File: config.mk
export PLATFORM = ihp-sg13g2
export DESIGN_NAME = hdr_writer_flat
export DESIGN_NICKNAME = d
export VERILOG_FILES = /design/src/rtl/hdr_writer_if.sv /design/src/rtl/hdr_writer.sv /design/src/flat_wrapper.sv
export SDC_FILE = /design/constraint.sdc
export NUM_CORES = 1
export LEC_CHECK = 0
export ABC_AREA = 1
export BUFFER_PORTS_ARGS = -buffer_cell sg13g2_buf_4
export CAP_MARGIN = 20
export CORE_MARGIN = 18
export CORE_UTILIZATION = 45
export DETAILED_ROUTE_END_ITERATION = 8
export PLACE_DENSITY = 0.85
export SLEW_MARGIN = 20
export SYNTH_ARGS = -nofsm -noshare
export SYNTH_HDL_FRONTEND = slang
export SYNTH_SLANG_ARGS = --single-unit
File: constraint.sdc
create_clock -name clk -period 0.9 [get_ports clk]
set_input_delay 0.225 -clock clk [delete_from_list [all_inputs] [get_ports clk]]
set_output_delay 0.225 -clock clk [all_outputs]
set_load 0.02 [all_outputs]
File: src/rtl/hdr_writer_if.sv
// Header writer bus: packet input stream, header RAM write port and the
// ownership handshake with the header reader.
interface hdr_writer_if;
  logic [63:0] in_data;
  logic        in_valid;
  logic        in_sop;
  logic        in_eop;
  logic        in_ready;
  logic [5:0]  max_hdr_mgmt;
  logic        wr_en;
  logic [5:0]  wr_addr;
  logic [63:0] wr_data;
  logic [5:0]  hdr_len;
  logic        hdr_valid;
  logic        hdr_done;
  logic        trunc_flag;
  logic        err_sop;

  // Packet source / reader side
  modport master (
    output in_data, in_valid, in_sop, in_eop, max_hdr_mgmt, hdr_done,
    input  in_ready, wr_en, wr_addr, wr_data, hdr_len, hdr_valid,
           trunc_flag, err_sop
  );

  // Header writer side
  modport slave (
    input  in_data, in_valid, in_sop, in_eop, max_hdr_mgmt, hdr_done,
    output in_ready, wr_en, wr_addr, wr_data, hdr_len, hdr_valid,
           trunc_flag, err_sop
  );
endinterface

File: src/rtl/hdr_writer.sv
// Header writer: captures the first max_hdr_mgmt+1 words of each packet into
// a header RAM, then hands the buffer to the reader until it pulses hdr_done.
module hdr_writer (
  input logic         clk,
  input logic         rst,
  hdr_writer_if.slave bus
);

  typedef enum logic [1:0] {
    IDLE    = 2'd0,
    CAPTURE = 2'd1,
    SKIP    = 2'd2,
    READY   = 2'd3
  } state_e;

  state_e      state_q,     state_d;
  logic [5:0]  wr_ptr_q,    wr_ptr_d;
  logic [5:0]  max_q,       max_d;
  logic        wr_en_q,     wr_en_d;
  logic [5:0]  wr_addr_q,   wr_addr_d;
  logic [63:0] wr_data_q,   wr_data_d;
  logic [5:0]  hdr_len_q,   hdr_len_d;
  logic        hdr_valid_q, hdr_valid_d;
  logic        trunc_q,     trunc_d;
  logic        err_sop_q,   err_sop_d;

  logic in_ready;
  logic accept;

  // The buffer is blocked only while the reader owns it.
  assign in_ready = (state_q != READY);
  assign accept   = bus.in_valid && in_ready;

  // Next-state and registered-output computation.
  always_comb begin
    // NOTE: every variable gets a default first so no path leaves one
    // unassigned, which would otherwise infer a latch.
    state_d     = state_q;
    wr_ptr_d    = wr_ptr_q;
    max_d       = max_q;
    wr_en_d     = 1'b0;
    wr_addr_d   = wr_addr_q;
    wr_data_d   = wr_data_q;
    hdr_len_d   = hdr_len_q;
    hdr_valid_d = 1'b0;
    trunc_d     = trunc_q;
    err_sop_d   = 1'b0;

    case (state_q)
      READY: begin
        // hdr_done only counts once the reader has been told the header is
        // valid; the first READY cycle still lets the last write commit.
        if (bus.hdr_done && hdr_valid_q) begin
          state_d = IDLE;
        end else begin
          hdr_valid_d = 1'b1;
        end
      end

      default: begin
        if (accept) begin
          if (bus.in_sop) begin
            // Start of packet, legal in IDLE; in CAPTURE/SKIP it flags the
            // lost end of the previous packet and restarts capture.
            err_sop_d = (state_q != IDLE);
            wr_en_d   = 1'b1;
            wr_addr_d = 6'd0;
            wr_data_d = bus.in_data;
            max_d     = bus.max_hdr_mgmt;
            hdr_len_d = 6'd0;
            trunc_d   = 1'b0;
            if (bus.in_eop) begin
              state_d  = READY;
              wr_ptr_d = 6'd0;
            end else if (bus.max_hdr_mgmt == 6'd0) begin
              state_d  = SKIP;
              trunc_d  = 1'b1;
              wr_ptr_d = 6'd0;
            end else begin
              state_d  = CAPTURE;
              wr_ptr_d = 6'd1;
            end
          end else if (state_q == IDLE) begin
            // Word outside any packet: dropped and reported.
            err_sop_d = 1'b1;
          end else if (state_q == CAPTURE) begin
            wr_en_d   = 1'b1;
            wr_addr_d = wr_ptr_q;
            wr_data_d = bus.in_data;
            if (bus.in_eop) begin
              state_d   = READY;
              hdr_len_d = wr_ptr_q;
              wr_ptr_d  = 6'd0;
            end else if (wr_ptr_q == max_q) begin
              // Header limit reached: the pointer stops here, never wraps.
              state_d   = SKIP;
              trunc_d   = 1'b1;
              hdr_len_d = max_q;
              wr_ptr_d  = 6'd0;
            end else begin
              wr_ptr_d = wr_ptr_q + 6'd1;
            end
          end else begin
            // SKIP: payload beyond the header is consumed without writes.
            if (bus.in_eop) begin
              state_d = READY;
            end
          end
        end
      end
    endcase
  end

  // State and output registers with synchronous active-low reset.
  always_ff @(posedge clk) begin
    // NOTE: sequential state uses non-blocking assignments so every flop
    // samples the pre-edge values regardless of statement order.
    if (!rst) begin
      // NOTE: the write-port registers are reset too, so the RAM never sees a
      // stray strobe after reset; the RAM contents themselves are not reset,
      // they are simply not owned by the reader until a new header lands.
      state_q     <= IDLE;
      wr_ptr_q    <= 6'd0;
      max_q       <= 6'd0;
      wr_en_q     <= 1'b0;
      wr_addr_q   <= 6'd0;
      wr_data_q   <= 64'd0;
      hdr_len_q   <= 6'd0;
      hdr_valid_q <= 1'b0;
      trunc_q     <= 1'b0;
      err_sop_q   <= 1'b0;
    end else begin
      state_q     <= state_d;
      wr_ptr_q    <= wr_ptr_d;
      max_q       <= max_d;
      wr_en_q     <= wr_en_d;
      wr_addr_q   <= wr_addr_d;
      wr_data_q   <= wr_data_d;
      hdr_len_q   <= hdr_len_d;
      hdr_valid_q <= hdr_valid_d;
      trunc_q     <= trunc_d;
      err_sop_q   <= err_sop_d;
    end
  end

  assign bus.in_ready   = in_ready;
  assign bus.wr_en      = wr_en_q;
  assign bus.wr_addr    = wr_addr_q;
  assign bus.wr_data    = wr_data_q;
  assign bus.hdr_len    = hdr_len_q;
  assign bus.hdr_valid  = hdr_valid_q;
  assign bus.trunc_flag = trunc_q;
  assign bus.err_sop    = err_sop_q;

endmodule
File: src/flat_wrapper.sv
// flat-port wrapper written by rule: the top's interface ports become plain ports
module hdr_writer_flat 
  (clk, rst, bus_in_data, bus_in_valid, bus_in_sop, bus_in_eop, bus_max_hdr_mgmt, bus_hdr_done, bus_in_ready, bus_wr_en, bus_wr_addr, bus_wr_data, bus_hdr_len, bus_hdr_valid, bus_trunc_flag, bus_err_sop);
  hdr_writer_if bus_i ();
  input logic clk;
  input logic rst;
  input wire logic [$bits(bus_i.in_data)-1:0] bus_in_data;
  input wire logic [$bits(bus_i.in_valid)-1:0] bus_in_valid;
  input wire logic [$bits(bus_i.in_sop)-1:0] bus_in_sop;
  input wire logic [$bits(bus_i.in_eop)-1:0] bus_in_eop;
  input wire logic [$bits(bus_i.max_hdr_mgmt)-1:0] bus_max_hdr_mgmt;
  input wire logic [$bits(bus_i.hdr_done)-1:0] bus_hdr_done;
  output wire logic [$bits(bus_i.in_ready)-1:0] bus_in_ready;
  output wire logic [$bits(bus_i.wr_en)-1:0] bus_wr_en;
  output wire logic [$bits(bus_i.wr_addr)-1:0] bus_wr_addr;
  output wire logic [$bits(bus_i.wr_data)-1:0] bus_wr_data;
  output wire logic [$bits(bus_i.hdr_len)-1:0] bus_hdr_len;
  output wire logic [$bits(bus_i.hdr_valid)-1:0] bus_hdr_valid;
  output wire logic [$bits(bus_i.trunc_flag)-1:0] bus_trunc_flag;
  output wire logic [$bits(bus_i.err_sop)-1:0] bus_err_sop;
  assign bus_i.in_data = bus_in_data;
  assign bus_i.in_valid = bus_in_valid;
  assign bus_i.in_sop = bus_in_sop;
  assign bus_i.in_eop = bus_in_eop;
  assign bus_i.max_hdr_mgmt = bus_max_hdr_mgmt;
  assign bus_i.hdr_done = bus_hdr_done;
  assign bus_in_ready = bus_i.in_ready;
  assign bus_wr_en = bus_i.wr_en;
  assign bus_wr_addr = bus_i.wr_addr;
  assign bus_wr_data = bus_i.wr_data;
  assign bus_hdr_len = bus_i.hdr_len;
  assign bus_hdr_valid = bus_i.hdr_valid;
  assign bus_trunc_flag = bus_i.trunc_flag;
  assign bus_err_sop = bus_i.err_sop;
  hdr_writer u_core (.clk(clk), .rst(rst), .bus(bus_i));
endmodule
[After elaboration in Yosys (flattened, before gate mapping)]
Index checks and enable logic that the tools add are counted.
Cells by class
  bitwise gates (word level): 3
  equality and inequality tests: 8
  reductions and logical operators: 18
  $add $sub $neg: 1
  multiplexer cells: 42
Operators with widths (number)
  2-to-1 mux 64 bit: 3
  2-to-1 mux 6 bit: 14
  2-to-1 mux 2 bit: 11
  2-to-1 mux 1 bit: 14
  AND reduction 5 bit: 2
  nonzero test 2 bit: 4
  nonzero test 4 bit: 2
  adder 6 x 1 -> 6 bit, second input constant: 1
  == test 6 bit: 1
  zero test 6 bit: 1
  != test 2 bit, second input constant: 3
  AND reduction 6 bit: 1
  AND reduction 4 bit: 1
  != test 3 bit, second input constant: 1
  inverter 1 bit: 3
  AND reduction 3 bit: 1
  nonzero test 3 bit: 1
  OR reduction 3 bit: 1
  == test 2 x 1 -> 1 bit, second input constant: 1
  == test 2 bit, second input constant: 1
  logical AND 1 bit: 2
  zero test 2 bit: 1
  != test 2 x 1 -> 1 bit, second input constant: 1
  AND reduction 2 bit: 1
Storage, ports and cells
  word-level logic and storage cells: 82
  register bits after elaboration: 94
  output and inout port bits: 81
  input bits: 76

[Longest topological paths before layout]
Gate-level depths: netlist of run 1.
  word-level depth: 8
  gate-level depth with buffers: 10

[Least setup slack after synthesis of run 1]
No wires, ideal clock.
  path kind: reg2reg
  start: register u_core.state_q[0]
  end: register u_core.wr_data_q[0], in the netlist u_core.bus.wr_data[0]
  arrival time: 882 ps
  setup slack: -105 ps
  clock period less this slack: 1005 ps
  required time: 778 ps
  stages on the path, launching flop included: 9
  path buffers: 3
  path through: dfrbpq_1 nand2_2 nand2_2 inv_2 nand2_2 buf_8 buf_4 buf_4 a21oi_1
On the way
  longest elaborated chain between the ends: 3
RTL lines
  from (decl): RTL line hdr_writer.sv:16  | state_e state_q, state_d;
  from (signal assigned): RTL line hdr_writer.sv:133  | state_q <= state_d;
  != test 2 bit: RTL line hdr_writer.sv:31  | assign in_ready = (state_q != READY);
  via bus_in_ready: RTL line flat_wrapper.sv:13  | output wire logic [$bits(bus_i.in_ready)-1:0] bus_in_ready;
  logical AND 1 bit: RTL line hdr_writer.sv:32  | assign accept = bus.in_valid && in_ready;
  AND reduction 4 bit (no source line)
  to (signal assigned): RTL line hdr_writer.sv:138  | wr_data_q <= wr_data_d;
  to (decl): RTL line hdr_writer.sv:21  | logic [63:0] wr_data_q, wr_data_d;
The timed path passes the listed nets, and every way through them passes these cells.
A chain may end at the register's enable or synchronous reset.

[Worst setup path in the final report of run 1]
  start: register u_core.state_q[0]
  end: register u_core.wr_data_q[37], in the netlist u_core.bus.wr_data[37]
On the way
  longest elaborated chain between the ends: 3
RTL lines
  zero test 2 bit, or another cell as far along: RTL line hdr_writer.sv:83  | end else if (state_q == IDLE) begin
  != test 2 bit (no source line), or another cell as far along
  AND reduction 4 bit (no source line) (*)
Every way passes the cells marked *; elsewhere a longest branch is shown, timed or not.

==> summary.txt, run 1 <==
status - finished, violations left
failing checks - max-fanout violations, negative setup slack
final setup fails - 93
Die Ht - 166.6 um
Reg-to-Reg Start - u_core.state_q[0]
Clock power frac - 25.2%
path depth of the worst reg2reg path - 9
Via Count - 4129
Hold WC Path Type - in2reg
ANT cells - 0
YS warnings - 1
first-pass iteration count of the detailed router - 4
Synth cell types - 27
sequential power share - 60.1%
initial antenna violation count - 0
Mapped Avg Cell Area - 16.88 sq um
highest clock rate - 875.4 MHz
global placer's final weighted congestion - 0.5577
Pleak - 385.6 nW
CP Max Fanout - 8
Residual DRC - 0
Post-Syn Area - 7679 sq um
Logic pwr share - 14.7%
clk sinks - 94
Fin. Hold Viols - 0
Layout Skew - 0.005122 ns
Max Cap Viol - 0
Sequential Area - 4708 sq um
die area - 27760 sq um
critical path class - reg2reg
Slew @ Worst Pin - 0.2553 ns
footprint of the multi-input gates - 2361 sq um
TritonCTS Buffers - 17
flop2flop setup slack - -0.24 ns
sequential area share after synthesis - 59.97%
global route total overflow - 0
post-route ant nets - 0
1st-iter DRT viols - 209
Nets - 884
Cell Int Power - 8.356 mW
Ports - 157
Clk Latency, worst-skew pair - 0.34 ns
Site Rows - 34
Synth Register Bits - 94
H-Tree Depth - 4
sw power - 1.902 mW
Rel. slew slack - 89.82%
placed insts - 769
fin cells - 820
Port Buffer Count - 156
Syn-to-layout area delta - 64.01%
Die Wd - 166.6 um
setup ws final - -0.2423 ns
Core Box Area - 16720 sq um
first-pass GRT wire length - 28310 um
Sw Ratio - 18.54%
hold_buf cts - 0
vias in the first global route - 4236
Filler Cells Inserted - 685
RSZ-0062 raised after global routing - yes
ratio of final minimum period to clock period - 126.9%
Critical Path End Type - flop
share of post-route cells with drive strength above 1 - 38.17%
WP data arrival - 1.36 ns
GRT Resource Usage Total - 8.929%
crit path from - u_core.state_q[0]
Post-Route WL - 19150 um
most common flop cell mapped by yosys - dfrbpq_1
Mapped Cells - 455
clock buffer depth - 2
Tapcells - 0
largest net degree at the start of global routing - 17
max-fanout violation count - 1
Setup WS pre-CTS - -0.2948 ns
final slew viol count - 0
Worst EP required - 1.12 ns
Startpoint Class - flop
FF-to-FF End - u_core.bus.wr_data[37]
CP endpoint - u_core.bus.wr_data[37]
Peak VDD IR - 19140 uV
Final min period - 1.142 ns
Via density - 5.035
DP Wirelength - 14680 um
clock-pin slew on the worst setup and hold paths - 0.04 ns
TritonCTS clock tree - built
Avg WL per Cell - 23.36 um
Initial Utilization - 45.93%
pwr dens - 814.5 nW/um^2
clk root buf - buf_4
==> cell families (layout without fill, tap and decap cells) <==
family / after synthesis / count (layout) / synth area share, %
simple gates: 68 / 68 / 7.680
other cells: 1 / 94 / 0.09452
compound gates: 175 / 175 / 20.91
xor+xnor: 7 / 7 / 1.323
flops: 94 / 94 / 59.97
buf+inv: 110 / 382 / 10.02
==> stage by stage <==
step	power [mW]	cell area [sq um]	utilization, %	setup TNS (ns)	hold slack [ns]
finish	10.26	12590	75.33	-14.60	0.08583
global route	10.63	12590	75.33	-21.52	0.05810
CTS	10.07	12010	71.84	-13.24	0.07001
detailed placement	7.431	11260	67.35	-14.23	0.2804
global placement	7.382	11250	67.27	-8.603	0.2772
floorplan	6.701	8386	-	-2.081	0.2842
==> registers in the layout (all words and copies together), names as in the netlist <==
register / flops
u_core.bus.hdr_len: 6
u_core.wr_ptr_q: 6
u_core.bus.err_sop: 1
u_core.bus.wr_data: 64
u_core.state_q: 2
u_core.bus.hdr_valid: 1
u_core.max_q: 6
u_core.bus.wr_addr: 6
u_core.bus.trunc_flag: 1
u_core.bus.wr_en: 1
==> metal layers <==
metal | up-vias | share of wire, % | wire (um) | global-route usage, %
Metal1 | 2187 | - | - | -
Metal2 | 1850 | 57 | 10890 | 23.53
Metal3 | 92 | 40 | 7730 | 13.32
Metal4 | 0 | 2.8 | 537 | 0.1473
Metal5 | - | 0 | 0 | 0
==> timing repair <==
item | CTS | global route
pin swaps | 13 | 12
gates resized for setup | 31 | 104
endpoints found under the hold margin | 0 | 0
setup buffers | 11 | 11
setup endpoints to repair | 88 | 159
==> power by group through the flow <==
stage          clock [mW]  combinational (mW)  sequential (mW)
2_1_floorplan           0               0.427             6.27
3_3_place_gp            0                1.24             6.14
3_5_place_dp            0                1.28             6.15
4_1_cts              2.64                1.34             6.09
5_1_grt              2.83                1.63             6.18
6_report             2.59                1.51             6.16
==> layout by cell type, fill, tap and decap left out, types with 2 or more instances in the layout <==
master	instances
nor2_1	10
tiehi	94
buf_1	75
a21oi_2	3
inv_2	5
xor2_1	2
dfrbpq_1	37
inv_1	77
dfrbpq_2	57
buf_2	16
buf_4	134
buf_8	71
and3_1	2
inv_4	3
nor2b_1	2
nand2_2	15
nand2_1	17
nand3_1	8
nor3_1	3
nor3_2	3
o21ai_1	88
xnor2_1	5
nor2_2	4
nand2b_1	2
a22oi_1	7
a21oi_1	76
==> cell type report <==
class	instances	area share (%)
multi-input combinational	250	18.74
clock buffer	29	3.803
sequential	94	37.39
clock inverter	2	0.08644
timing repair buffer	268	30.77
tie	94	5.417
inverter	83	3.789
==> worst max-delay path, cell delays in order (launching register included) <==
cell and delay (ns):
dfrbpq_2 0.21, inv_4 0.03, o21ai_1 0.16, nand2_2 0.11, buf_8 0.10, buf_8 0.09
buf_4 0.08, buf_8 0.08, o21ai_1 0.09, a21oi_1 0.05
==> worst min-delay path by stage <==
stage	from	to	slack, ns	cells after the start
4_1_cts	bus_in_data[63]	u_core.bus.wr_data[63]	0.07	3
3_3_place_gp	u_core.bus.wr_data[35]	u_core.bus.wr_data[35]	0.28	2
6_report	bus_in_data[63]	u_core.bus.wr_data[63]	0.09	3
5_1_grt	bus_in_data[23]	u_core.bus.wr_data[23]	0.06	3
3_5_place_dp	u_core.bus.wr_data[63]	u_core.bus.wr_data[63]	0.28	2
2_1_floorplan	u_core.max_q[0]	u_core.max_q[0]	0.28	2
==> cells in the mapped netlist, types with 3 or more instances <==
library cell | n | area share, %
dfrbpq_1 | 94 | 60
o21ai_1 | 88 | 10
a21oi_1 | 79 | 9.3
inv_1 | 77 | 5.5
nand2_1 | 24 | 2.3
nor2_1 | 12 | 1.1
buf_1 | 9 | 0.85
buf_2 | 9 | 1.1
nand2_2 | 8 | 1.1
nand3_1 | 8 | 0.95
a22oi_1 | 7 | 0.99
buf_4 | 7 | 1.3
nor3_1 | 5 | 0.59
xnor2_1 | 5 | 0.95
inv_2 | 3 | 0.28
inv_4 | 3 | 0.43
(Power assumes the default switching activity.)
==> run 2, diff against run 1 <==
- CTS_BUF_LIST: not set -> sg13g2_buf_4 sg13g2_buf_8
==> summary.txt, run 2 (same netlist as run 1, synthesis figures left out) <==
status - finished, violations left
failing checks - max-fanout violations, negative setup slack
Core Box Area - 16720 sq um
share of post-route cells with drive strength above 1 - 38.20%
1st-iter DRT viols - 187
worst path cell trace - buf_2 -> nand2_2 -> nand2_2 -> inv_2 -> nand2_2 -> buf_8 -> buf_8 -> buf_8 -> o21ai_1 -> a21oi_1
Fin. Hold Viols - 0
Max Cap Viol - 0
Clk Latency, worst-skew pair - 0.34 ns
Total Power - 10.16 mW
Ports - 157
setup TNS - -16.70 ns
GRT Resource Usage Total - 9.000%
final slew viol count - 0
Area after DPL - 11260 sq um
Critical Path End Type - flop
initial antenna violation count - 0
Syn-to-layout area delta - 63.82%
Nets - 886
Post-Route WL - 19180 um
setup ws final - -0.2666 ns
Site Rows - 34
global placer's final weighted congestion - 0.5577
max reg flops - 64
slowest stage delay, CP - 0.20 ns
Tapcells - 0
critical path class - reg2reg
Via Count - 4197
RSZ-0062 raised after global routing - yes
Rel. slew slack - 92.42%
Die Wd - 166.6 um
Die Ht - 166.6 um
pwr dens - 807.6 nW/um^2
Layout Skew - 0.004689 ns
Worst EP required - 1.10 ns
final core utilization - 75.24%
WP data arrival - 1.36 ns
Port Buffer Count - 156
global route total overflow - 0
Final min period - 1.167 ns
Worst path slowest cell - dfrbpq_2
fin area - 12580 sq um
Slew @ Worst Pin - 0.1901 ns
ratio of final minimum period to clock period - 129.6%
final setup fails - 93
clk sinks - 94
die area - 27760 sq um
leading cell types in the layout, fill and taps excluded - buf_4 (135), tiehi (94), inv_1 (89)
TritonCTS clock tree - built
Residual DRC - 0
clock buffer depth - 2
post-route ant nets - 0
TritonCTS Buffers - 17
Hold WC Path Type - in2reg
first-pass GRT wire length - 28440 um
largest net degree at the start of global routing - 17
highest clock rate - 857.2 MHz
max-fanout violation count - 1
vias in the first global route - 4223
first-pass iteration count of the detailed router - 4
clk root buf - buf_4
Peak VDD IR - 14030 uV
most common cell after layout, fill and taps aside - buf_4
ANT cells - 0
CP Max Fanout - 8
Avg WL per Cell - 23.33 um
clock-pin slew on the worst setup and hold paths - 0.04 ns
Startpoint Class - flop
H-Tree Depth - 4
Filler Cells Inserted - 688
Via density - 5.106
DP Wirelength - 14680 um
Pleak - 385.2 nW
Initial Utilization - 45.93%
==> run 2: cell types whose count changed in the layout (fill, tap and decap cells not counted), sizes merged <==
cell	previous run	this run
buf	297	287
inv	85	97
==> run 2: final cells by class <==
class / count / area [sq um] / share of cell area, %
multi-input cells: 250 / 2357 / 18.74
inverters: 83 / 477.2 / 3.793
repair buffers: 270 / 3883 / 30.87
flip-flops and latches: 94 / 4712 / 37.46
clock inverters: 14 / 76.20 / 0.6058
clock buffers: 17 / 391.9 / 3.116
tie cells: 94 / 682.2 / 5.423
==> run 2: final timing paths <==
| path | start | to | slack (ns) | cells after the start |
|---|---|---|---|---|
| setup / recovery | u_core.state_q[0] | u_core.bus.wr_data[58] | -0.27 | 10 |
| hold / removal | bus_in_data[63] | u_core.bus.wr_data[63] | 0.09 | 3 |
| setup reg to reg | u_core.state_q[0] | u_core.bus.wr_data[58] | -0.27 | 10 |
| hold reg to reg | u_core.bus.wr_data[33] | u_core.bus.wr_data[33] | 0.30 | 2 |
==> run 2: where the power goes <==
part / total (mW) / internal (mW) / switching [mW]
combinational: 1.51 / 0.815 / 0.691
sequential: 6.17 / 6.04 / 0.123
clock: 2.49 / 1.39 / 1.10
total: 10.2 / 8.25 / 1.91
==> run 2: what timing repair did <==
| item | CTS | global route |
|---|---|---|
| setup endpoints to repair | 88 | 160 |
| gates resized for setup | 30 | 104 |
| endpoints found under the hold margin | 0 | 0 |
| setup buffers | 16 | 12 |
| pin swaps | 8 | 9 |
| hold buffers | 0 | 0 |
==> run 2: layer usage <==
metal / up-vias / track usage [%] / wire length, um
Metal5: - / 0 / 0
Metal4: 0 / 0.3602 / 559
Metal3: 106 / 13.27 / 7778
Metal2: 1900 / 23.71 / 10840
Metal1: 2191 / - / -
==> run 2: critical path: cells and delay by family, from the launching register on <==
| family | cells | cell delay [ns] |
|---|---|---|
| DFF | 1 | 0.20 |
| and+or+nand+nor | 3 | 0.19 |
| AOI/OAI and AO/OA | 2 | 0.21 |
| buffers and inverters | 5 | 0.42 |
==> run 2: per-stage QoR <==
stage | setup slack [ns] | hold WS (ns) | std cells
3_5_place_dp | -0.2948 | 0.2804 | 769
5_1_grt | -0.3464 | 0.05313 | 822
2_1_floorplan | -0.06183 | 0.2842 | 548
6_report | -0.2666 | 0.08712 | 822
3_3_place_gp | -0.1514 | 0.2772 | 767
4_1_cts | -0.2225 | 0.06969 | 815
